### src/rtl/instruction_fetch_unit.sv
// Purpose: fetches instruction words from the instruction cache and presents them to decode with PC and PC+4.
// Latency: a request completing in cycle n shows if_valid=1 in cycle n+1; 1 instr/cycle with a zero-wait cache.
// Backpressure: a stalled decode parks one completed word in a buffer (HOLD) and pauses fetching until released.
module instruction_fetch_unit #(
  parameter logic [31:0] RESET_PC = 32'h0000_0000
) (
  input  logic        CLK,
  input  logic        RESET,
  input  logic [31:0] branch_jump_addres,
  input  logic        branch_or_jump_signal,
  input  logic        stall,
  output logic        imem_read,
  output logic [31:0] imem_address,
  input  logic [31:0] imem_readdata,
  input  logic        imem_busywait,
  output logic [31:0] PC,
  output logic [31:0] INCREMENTED_PC_by_four,
  output logic [31:0] instruction,
  output logic        if_valid
);

  localparam logic [1:0] FETCH   = 2'd0;
  localparam logic [1:0] HOLD    = 2'd1;
  localparam logic [1:0] DISCARD = 2'd2;

  logic [1:0]  state;
  logic [31:0] fpc;
  logic [31:0] fpc_plus4;
  logic [31:0] pending_target;
  logic [31:0] buf_pc;
  logic [31:0] buf_instr;
  logic [31:0] redir_target;
  logic        redir;
  logic        fetch_done;
  logic        load_out;
  logic        load_buf;
  logic        release_buf;

  // Masking with ~3 word-aligns the target and keeps all input bits in use.
  assign redir_target = branch_jump_addres & ~32'h0000_0003;
  assign redir        = branch_or_jump_signal;
  assign fpc_plus4    = fpc + 32'd4;

  // The request is a pure function of state so it can never drop while the cache is busy.
  assign imem_read    = !RESET && ((state == FETCH) || (state == DISCARD));
  assign imem_address = fpc;

  // A completing word goes straight out if decode can take it, otherwise into the buffer.
  assign fetch_done  = (state == FETCH) && !imem_busywait;
  assign load_out    = fetch_done && !redir && (!stall || !if_valid);
  assign load_buf    = fetch_done && !redir && stall && if_valid;
  assign release_buf = (state == HOLD) && !redir && !stall;

  // Fetch pointer, FSM and pending redirect target; a redirect outranks stall and completion.
  always_ff @(posedge CLK) begin
    if (RESET) begin
      state          <= FETCH;
      fpc            <= RESET_PC;
      pending_target <= 32'd0;
    end else begin
      case (state)
        FETCH: begin
          if (redir) begin
            if (imem_busywait) begin
              // Cannot withdraw the in-flight request: keep its address until it retires.
              state          <= DISCARD;
              pending_target <= redir_target;
            end else begin
              fpc <= redir_target;
            end
          end else if (!imem_busywait) begin
            fpc <= fpc_plus4;
            if (load_buf) state <= HOLD;
          end
        end
        HOLD: begin
          if (redir) begin
            fpc   <= redir_target;
            state <= FETCH;
          end else if (!stall) begin
            state <= FETCH;
          end
        end
        DISCARD: begin
          if (redir) pending_target <= redir_target;
          if (!imem_busywait) begin
            // A redirect arriving on the retiring cycle is the newest target.
            fpc   <= redir ? redir_target : pending_target;
            state <= FETCH;
          end
        end
        default: state <= FETCH;
      endcase
    end
  end

  // Registered decode-facing outputs; readdata only ever reaches them through a flop.
  always_ff @(posedge CLK) begin
    if (RESET) begin
      PC                     <= 32'd0;
      INCREMENTED_PC_by_four <= 32'd0;
      instruction            <= 32'd0;
      if_valid               <= 1'b0;
    end else if (load_out) begin
      PC                     <= fpc;
      INCREMENTED_PC_by_four <= fpc_plus4;
      instruction            <= imem_readdata;
      if_valid               <= 1'b1;
    end else if (release_buf) begin
      PC                     <= buf_pc;
      INCREMENTED_PC_by_four <= buf_pc + 32'd4;
      instruction            <= buf_instr;
      if_valid               <= 1'b1;
    end else if (redir || (state == DISCARD)) begin
      if_valid <= 1'b0;
    end else if ((state == FETCH) && !stall) begin
      // Decode took the current word and nothing new arrived.
      if_valid <= 1'b0;
    end
  end

  // One-entry skid buffer for a word that completes while decode is stalled.
  always_ff @(posedge CLK) begin
    if (RESET || redir) begin
      buf_pc    <= 32'd0;
      buf_instr <= 32'd0;
    end else if (load_buf) begin
      buf_pc    <= fpc;
      buf_instr <= imem_readdata;
    end
  end

endmodule

### config.mk
export PLATFORM = ihp-sg13g2
export DESIGN_NAME = instruction_fetch_unit
export DESIGN_NICKNAME = d
export VERILOG_FILES = /design/src/rtl/instruction_fetch_unit.sv
export SDC_FILE = /design/constraint.sdc
export NUM_CORES = 1
export LEC_CHECK = 0
export BUFFER_PORTS_ARGS = -buffer_cell sg13g2_buf_2
export CAP_MARGIN = 20
export CORE_MARGIN = 20
export CORE_UTILIZATION = 60
export DETAILED_ROUTE_END_ITERATION = 6
export PLACE_DENSITY_LB_ADDON = 0.2
export REMOVE_ABC_BUFFERS = 1
export SETUP_SLACK_MARGIN = 0.02
export SYNTH_ARGS = -nofsm -noshare
export SYNTH_HDL_FRONTEND = slang
export SYNTH_SLANG_ARGS = --single-unit
### constraint.sdc
create_clock -name CLK -period 2.7 [get_ports CLK]
set_input_delay 0.135 -clock CLK [delete_from_list [all_inputs] [get_ports CLK]]
set_output_delay 0.135 -clock CLK [all_outputs]
set_load 0.03 [all_outputs]
==> flow_metrics.tcl, run 1 <==
set metrics [dict create \
    path_max_fanout 8 \
    layout_commonest_cell "nand2_1" \
    grt_max_degree 9 \
    drive_gt1_frac 0.1298 \
    hold_path.class "input pin to flop" \
    rows 49 \
    crit_top_cell "buf_1" \
    synth_compound_area_frac 0.2036 \
    fin_crit_sh 0.7766 \
    crit_type "flop to flop" \
    avgSynthCellArea_sq_um 15.23 \
    layout.nets 1953 \
    start_kind "flop" \
    slew_violations 0 \
    drv_cap 0 \
    powerDensity_mw_per_mm2 312.8 \
    crit_path_end_kind "flop" \
    setup_viol 0 \
    cp_top_family "simple AND/OR/NAND/NOR gates" \
    setup_tns_ns 0 \
    area_delta_synth_final_pct 23.13 \
    diodes 0 \
    numCtsBuffers 38 \
    drc 0 \
    design.core.area_sq_mm 0.03521 \
    fp.dieH_um 230.2 \
    routabilityCongestion 0.5131 \
    synthesis.area_sq_mm 0.02172 \
    die_area_sq_mm 0.05301 \
    max_stage_delay_ns 0.39 \
    cts_sinks 225 \
    avgRoutedWirePerCell_um 26.29 \
    rsz0062_at_grt "false" \
    wl_metal4_mm 2.684 \
    firstDrtPassIters 5 \
    seq_area_frac_synth 0.5076 \
    postCtsSetupBuffers 0 \
    synthCells 1426 \
    regArea_sq_mm 0.01102 \
    drv_fanout 0 \
    start_util 0.6168 \
    slew-limit-headroom 0.7855 \
    synth.distinct_cells 32 \
    min_period_ns 2.097 \
    io_buffers 196 \
    fin_area_sq_mm 0.02674 \
    dpl_cell_area_sq_mm 0.02499 \
    vdd.ir_drop.worst_uv 15260 \
    grt_pass1_wl_mm 76.05 \
    ys_ff_latch 225 \
    nFillCells 1542 \
    synth.mux.area_fraction 0.002507 \
    cts_buffer_depth 3 \
    required_ns 2.86 \
    taps 0 \
    antenna_found_initial 0 \
    grtUsageTotal 0.1224 \
    fmax_mhz 476.9 \
    grt-ovfl-total 0 \
    clkLatencyLatePin_ns 0.30 \
    path_cells "buf_1, nor4_1, and2_1, buf_1, nor2_1, buf_1, buf_1, a22oi_1, a21oi_1" \
    yosys_warnings 1 \
    htreeDepth 3 \
    status "completed" \
    synthSimpleGateAreaFrac 0.1880 \
    vias 11240 \
    wirelength_mm 49.61 \
    cts_root_buf "buf_8" \
    num_io_pins 199 \
    synthXorXnorAreaFrac 0.03743 \
    tightest_slew_ns 0.5378 \
    wl_metal2_mm 24.84 \
    wl_metal3_mm 22.06 \
    multiInputGateArea_sq_mm 0.009373 \
    leakagePower_uw 0.6848 \
    drtIter0Drc 727 \
    grt_pass1_vias 11170 \
    final_cell_mix "nand2_1 (299), a21oi_1 (230), dfrbpq_1 (225), tiehi (225), buf_2 (199)" \
    synth_comb_area_leader "compound AO/OA/AOI/OAI gates" \
    hold_viol 0 \
    clk_pin_slew_ns 0.03 \
    fin_skew_ns 0.01317 \
    dp_hpwl_mm 39.73 \
    ant_nets 0 \
    die_w_um 230.2 \
    ff2ff_setup_slack_ns 0.60 \
    via_per_inst 5.959 \
    crit_buf_inv 4 \
    crit_path_top_delay_cell "nor4_1" \
    arrival_ns 2.26 \
    cts_tree "built" \
]
==> path summary, 6_finish.rpt <==
| kind | start | end | cells after the start |
|---|---|---|---|
| worst min register to register | pending_target[0] | pending_target[0] | 1 |
| worst min-delay path | branch_jump_addres[3] | pending_target[3] | 3 |
| worst max register to register | state[0] | INCREMENTED_PC_by_four[29] | 9 |
| worst max-delay path | state[0] | INCREMENTED_PC_by_four[29] | 9 |
==> layer usage <==
metal,share of wire,vias to the layer above,global-route usage
Metal5,0.00050,-,0
Metal4,0.054,4,0.006897
Metal3,0.44,380,0.1957
Metal2,0.50,5094,0.2979
Metal1,-,5766,-
==> stage by stage <==
step	instances	hold WS (ns)	utilization	setup WS (ns)	power, uW
2_1_floorplan	1494	0.1877	-	-3.085	5084
3_3_place_gp	1842	0.2654	0.7099	0.6893	5338
3_5_place_dp	1842	0.2720	0.7099	0.6636	5355
4_1_cts	1885	0.0001831	0.7586	0.5854	8361
5_1_grt	1887	0.001908	0.7595	0.4056	8572
6_report	1887	0.01972	0.7595	0.6032	8364
==> cell type report <==
type	count	area share
clock buffer	42	0.06392
sequential	225	0.4122
timing repair buffer	350	0.1092
inverter	14	0.002850
tie	225	0.06107
clock inverter	1	0.0002036
multi-input combinational	1030	0.3505
==> cell usage after synthesis <==
| cell type | n | area share |
|---|---|---|
| nand2b_1 | 7 | 0.0029 |
| dfrbpq_1 | 225 | 0.51 |
| and3_1 | 3 | 0.0018 |
| a21o_1 | 16 | 0.0094 |
| or3_1 | 3 | 0.0018 |
| nand4_1 | 23 | 0.012 |
| and4_1 | 4 | 0.0027 |
| nor3_2 | 1 | 0.00075 |
| nor2_1 | 96 | 0.032 |
| or2_1 | 14 | 0.0058 |
| nor2b_1 | 5 | 0.0021 |
| tiehi | 1 | 0.00033 |
| nor4_1 | 5 | 0.0025 |
| xor2_1 | 23 | 0.015 |
| buf_4 | 3 | 0.0020 |
| nand2_1 | 299 | 0.10 |
| a22oi_1 | 73 | 0.036 |
| nor2_2 | 1 | 0.00050 |
| buf_2 | 19 | 0.0079 |
| o21ai_1 | 122 | 0.051 |
| a221oi_1 | 16 | 0.011 |
| a21oi_1 | 230 | 0.096 |
| inv_1 | 14 | 0.0035 |
| nand3_1 | 19 | 0.0079 |
| nor4_2 | 2 | 0.0020 |
| nand3b_1 | 2 | 0.0012 |
| and2_1 | 12 | 0.0050 |
| mux2_1 | 3 | 0.0025 |
| buf_8 | 3 | 0.0033 |
| nor3_1 | 18 | 0.0075 |
| buf_1 | 131 | 0.044 |
| xnor2_1 | 33 | 0.022 |
==> logic make-up (layout without fill, tap and decap cells) <==
logic type,after synthesis,in the layout
simple gates,514,514
compound gates,457,457
flops,225,225
buf+inv,170,407
xor+xnor,56,56
mux,3,3
other cells,1,225
==> report_power, final <==
part           switching [uW]  internal, uW  total (uW)
combinational             406           191         598
clock                    1010          2020        3030
sequential               77.9          4660        4740
==> registers in the layout, summed over array words and instances (netlist names) <==
name,cells
INCREMENTED_PC_by_four,30
PC,32
buf_instr,32
buf_pc,32
if_valid,1
imem_address,32
instruction,32
pending_target,32
state,2
==> repair_timing <==
action                    4_1_cts  5_1_grt
resized for setup               0        0
hold buffers                    0        2
hold endpoints to repair        0        2
==> worst min-delay path: stages <==
cell     delay (ns)
buf_2          0.06
nand2_1        0.03
a21oi_1        0.05
No activity file was read; power rests on OpenSTA's default activity.
==> inputs of run 2 (changes only) <==
Settings changed: CORE_UTILIZATION 60 to 52.
Clock period 2.7 ns to 1.87 ns, I/O delays scaled along.
==> flow_metrics.tcl, run 2 (synthesis gave the netlist of run 1 again) <==
set metrics [dict create \
    status "completed" \
    layout_commonest_cell "nand2_1" \
    path_max_fanout 7 \
    cts_tree "built" \
    final_cell_mix "nand2_1 (299), a21oi_1 (230), dfrbpq_1 (225), tiehi (225), buf_2 (204)" \
    grtUsageTotal 0.1141 \
    cts_buffer_depth 3 \
    tightest_slew_ns 0.4220 \
    start_util 0.5314 \
    grt-ovfl-total 0 \
    nFillCells 2008 \
    rows 53 \
    vias 11640 \
    clk_pin_slew_ns 0.03 \
    wirelength_mm 52.24 \
    cts_sinks 225 \
    drv_cap 0 \
    fin_crit_sh 0.9151 \
    arrival_ns 1.87 \
    via_per_inst 5.868 \
    antenna_found_initial 0 \
    drc 0 \
    slew-limit-headroom 0.8317 \
    htreeDepth 3 \
    hold_viol 0 \
    fin_skew_ns 0.01053 \
    numCtsBuffers 38 \
    fmax_mhz 584.4 \
    grt_max_degree 9 \
    hold_path.class "input pin to flop" \
    rsz0062_at_grt "false" \
    taps 0 \
    whs_path_depth 3 \
    drv_fanout 0 \
    area_delta_synth_final_pct 29.12 \
    slew_violations 0 \
    fp.dieH_um 244.4 \
    rr_worst_depth 7 \
    vdd.ir_drop.worst_uv 21620 \
    powerDensity_mw_per_mm2 435.7 \
    grt_pass1_wl_mm 79.65 \
    cts_root_buf "buf_8" \
    layout.nets 2049 \
    setup_viol 0 \
    dp_hpwl_mm 40.94 \
    required_ns 2.03 \
    min_period_ns 1.711 \
    num_io_pins 199 \
    dpl_cell_area_sq_mm 0.02533 \
    grt_pass1_vias 11550 \
    drtIter0Drc 827 \
    design.core.area_sq_mm 0.04087 \
    die_w_um 244.4 \
    clkLatencyLatePin_ns 0.29 \
    crit_type "flop to flop" \
    fin_area_sq_mm 0.02804 \
    firstDrtPassIters 5 \
    crit_path_end_kind "flop" \
    leakagePower_uw 0.9628 \
    start_kind "flop" \
    drive_gt1_frac 0.1286 \
    routabilityCongestion 0.4966 \
    ant_nets 0 \
    io_buffers 196 \
    die_area_sq_mm 0.05971 \
    postLayoutCoreUtil 0.6861 \
    diodes 0 \
    avgRoutedWirePerCell_um 26.34 \
]
run 2: cell count changes in the layout (fill, tap and decap cells not counted), sizes merged:
cell / change
buf: +37
dlygate4sd3: +59
run 2: area by class of cell:
type	instances	area, sq um	share of cell area
flip-flops and latches	225	11020	0.3931
multi-input cells	1030	9377	0.3344
repair buffers	446	4217	0.1504
clock buffers	42	1709	0.06096
tie cells	225	1633	0.05824
inverters	14	76.20	0.002718
clock inverters	1	5.443	0.0001941
run 2: timing repair:
| action | in CTS | in global routing |
|---|---|---|
| gates resized for setup | 0 | 1 |
| hold endpoints to repair | 69 | 0 |
| hold buffers | 61 | 0 |
| setup endpoints to repair | 0 | 17 |
| setup buffers | 0 | 0 |
run 2: per-layer routing:
metal / vias to the layer above / part of all wire / GRT usage / wire [um]
Metal3: 330 / 0.44 / 0.1770 / 22760
Metal5: - / 0.00013 / 0 / 7
Metal2: 5343 / 0.52 / 0.2912 / 27390
Metal1: 5961 / - / - / -
Metal4: 2 / 0.040 / 0.00007382 / 2079
run 2: metrics by stage:
stage / std cells / setup slack (ns) / hold slack (ns) / TNS, ns / total power [uW]
6_report: 1983 / 0.1588 / 0.02815 / 0 / 12220
5_1_grt: 1983 / 0.08548 / 0.009279 / 0 / 12520
4_1_cts: 1983 / 0.1060 / 0.01482 / 0 / 12220
3_5_place_dp: 1879 / 0.1092 / 0.2674 / 0 / 7757
3_3_place_gp: 1879 / 0.1543 / 0.2657 / 0 / 7739
2_1_floorplan: 1494 / -3.915 / 0.1462 / -494.81 / 7340
run 2: final timing paths:
kind	endpoint	slack, ns	startpoint
max reg2reg	INCREMENTED_PC_by_four[26]	0.16	imem_address[11]
min	pending_target[14]	0.03	branch_jump_addres[14]
max	INCREMENTED_PC_by_four[26]	0.16	imem_address[11]
min reg2reg	pending_target[0]	0.28	pending_target[0]
run 2: worst max-delay path, cell delays in order (launching register included):
cell and delay (ns):
dfrbpq_1 0.30, nand4_1 0.23, nor4_2 0.28, buf_1 0.20
nand4_1 0.16, xnor2_1 0.20, a22oi_1 0.12, a21oi_1 0.10
run 2: power by group:
part           total [uW]  switching [uW]  internal (uW)
clock network        4420            1500           2910
logic                 977             622            354
registers            6830            98.4           6730
==> inputs of run 3 (changes only) <==
Settings changed: CAP_MARGIN 20 to 15, CORE_ASPECT_RATIO set to 0.7, CORE_UTILIZATION 52 to 53, CTS_BUF_LIST set to sg13g2_buf_8.
==> flow_metrics.tcl, run 3 (synthesis gave the netlist of run 1 again) <==
set metrics [dict create \
    status "completed" \
    die_area_sq_mm 0.05903 \
    cts_tree "built" \
    p_int_uw 8694 \
    drv_fanout 0 \
    fp.dieH_um 209.4 \
    fin_skew_ns 0.01593 \
    design.core.area_sq_mm 0.04016 \
    power_frac_clock 0.272 \
    start_util 0.5408 \
    required_ns 2.01 \
    final_cell_mix "nand2_1 (299), a21oi_1 (230), dfrbpq_1 (225), tiehi (225), buf_2 (211)" \
    die_w_um 281.9 \
    layout_commonest_cell "nand2_1" \
    area_delta_synth_final_pct 25.47 \
    instances_no_fill 1983 \
    drtIter0Drc 585 \
    whs_path_depth 3 \
    start_kind "flop" \
    wirelength_mm 52.38 \
    clk_pin_slew_ns 0.03 \
    leakagePower_uw 0.9315 \
    combPwrFrac 0.092 \
    rsz0062_at_grt "false" \
    rr_endpoint "INCREMENTED_PC_by_four[26]" \
    nFillCells 2068 \
    tightest_slew_ns 0.4369 \
    setup_viol 0 \
    r2r_start "imem_address[4]" \
    numCtsBuffers 38 \
    postLayoutCoreUtil 0.6786 \
    htreeDepth 3 \
    cts_root_buf "buf_8" \
    seq_power_share 0.636 \
    grt_max_degree 9 \
    clkLatencyLatePin_ns 0.28 \
    slew-limit-headroom 0.8258 \
    grtUsageTotal 0.1143 \
    slew_violations 0 \
    rr_worst_depth 8 \
    ff2ff_setup_slack_ns 0.15 \
    vdd.ir_drop.worst_uv 8684 \
    grt_pass1_wl_mm 81.09 \
    routabilityCongestion 0.5505 \
    io_buffers 196 \
    grt_pass1_vias 11770 \
    cts_sinks 225 \
    crit_path_end_kind "flop" \
    vias 11460 \
    powerDensity_mw_per_mm2 392.6 \
    drv_cap 0 \
    num_io_pins 199 \
    antenna_found_initial 0 \
    min_period_ns 1.724 \
    min_to "pending_target[29]" \
    drive_gt1_frac 0.1311 \
    grt-ovfl-total 0 \
    crit_type "flop to flop" \
    avgRoutedWirePerCell_um 26.41 \
    postCtsSetupBuffers 0 \
    switching_share 0.1873 \
    setup_tns_ns 0 \
    fmax_mhz 579.9 \
    ant_nets 0 \
    arrival_ns 1.87 \
    hold_viol 0 \
    dp_hpwl_mm 42.20 \
    hold_path.class "input pin to flop" \
    fin_crit_sh 0.9222 \
    path_max_fanout 7 \
    firstDrtPassIters 5 \
    cts_buffer_depth 3 \
    diodes 0 \
    fin_area_sq_mm 0.02725 \
    via_per_inst 5.777 \
    taps 0 \
    p_switching_uw 2003 \
    rows 44 \
    drc 0 \
    dpl_cell_area_sq_mm 0.02534 \
    placedCellCount 1884 \
    min_from "branch_jump_addres[29]" \
    layout.nets 2049 \
]
==> run 3: changes by cell type in the layout (fill, tap and decap cells not counted), sizes merged <==
cell,delta
buf,+4
dlygate4sd3,-5
inv,+1
==> run 3: power by group through the flow <==
stage | Combinational (uW) | Sequential (uW) | Clock (uW)
6_report | 981 | 6810 | 2910
5_1_grt | 1080 | 6820 | 3120
4_1_cts | 969 | 6810 | 2930
3_5_place_dp | 894 | 6870 | 0
3_3_place_gp | 881 | 6870 | 0
2_1_floorplan | 363 | 6980 | 0
==> run 3: how the worst max path moves through the flow <==
stage                          startpoint                    endpoint  slack (ns)
after floorplan                  state[1]  INCREMENTED_PC_by_four[27]       -3.92
final                     imem_address[4]  INCREMENTED_PC_by_four[26]        0.15
after detailed placement  imem_address[4]  INCREMENTED_PC_by_four[26]        0.18
after CTS                 imem_address[4]  INCREMENTED_PC_by_four[26]        0.16
after global routing      imem_address[4]  INCREMENTED_PC_by_four[26]        0.04
after global placement           state[0]              instruction[2]        0.23
==> run 3: metrics by stage <==
stage	power [uW]	hold slack [ns]	setup WS (ns)
final	10700	0.01772	0.1455
after global routing	11010	0.004099	0.03763
after CTS	10710	0.0002203	0.1607
after detailed placement	7767	0.2720	0.1849
after global placement	7748	0.2675	0.2253
after floorplan	7340	0.1462	-3.915
==> run 3: layout make-up <==
cell class	count	area, sq um	share of cell area
Sequential cell	225	11020	0.4045
Clock buffer	41	967.1	0.03549
Inverter	14	76.20	0.002797
Clock inverter	2	23.59	0.0008656
Multi-Input combinational cell	1030	9375	0.3441
Tie cell	225	1633	0.05993
Timing Repair Buffer	446	4151	0.1524
==> run 3: metal layers <==
metal   global-route usage  wire length [um]  vias to the layer above
Metal5                   0                 0                        -
Metal4           0.0006559              1591                        0
Metal3              0.1888             23800                      314
Metal2              0.2770             26990                     5199
Metal1                   -                 -                     5942
==> run 3: repair_timing <==
item,in CTS,in global routing
resized for setup,0,1
hold buffers,56,0
endpoints found under the hold margin,56,0
endpoints found under the setup margin,0,3
==> run 3: worst max-delay path, stage by stage (launching register included) <==
cell      delay, ns
dfrbpq_1       0.27
nand4_1        0.16
buf_1          0.18
nor4_2         0.23
buf_1          0.20
nand4_1        0.16
xnor2_1        0.18
a22oi_1        0.11
a21oi_1        0.09
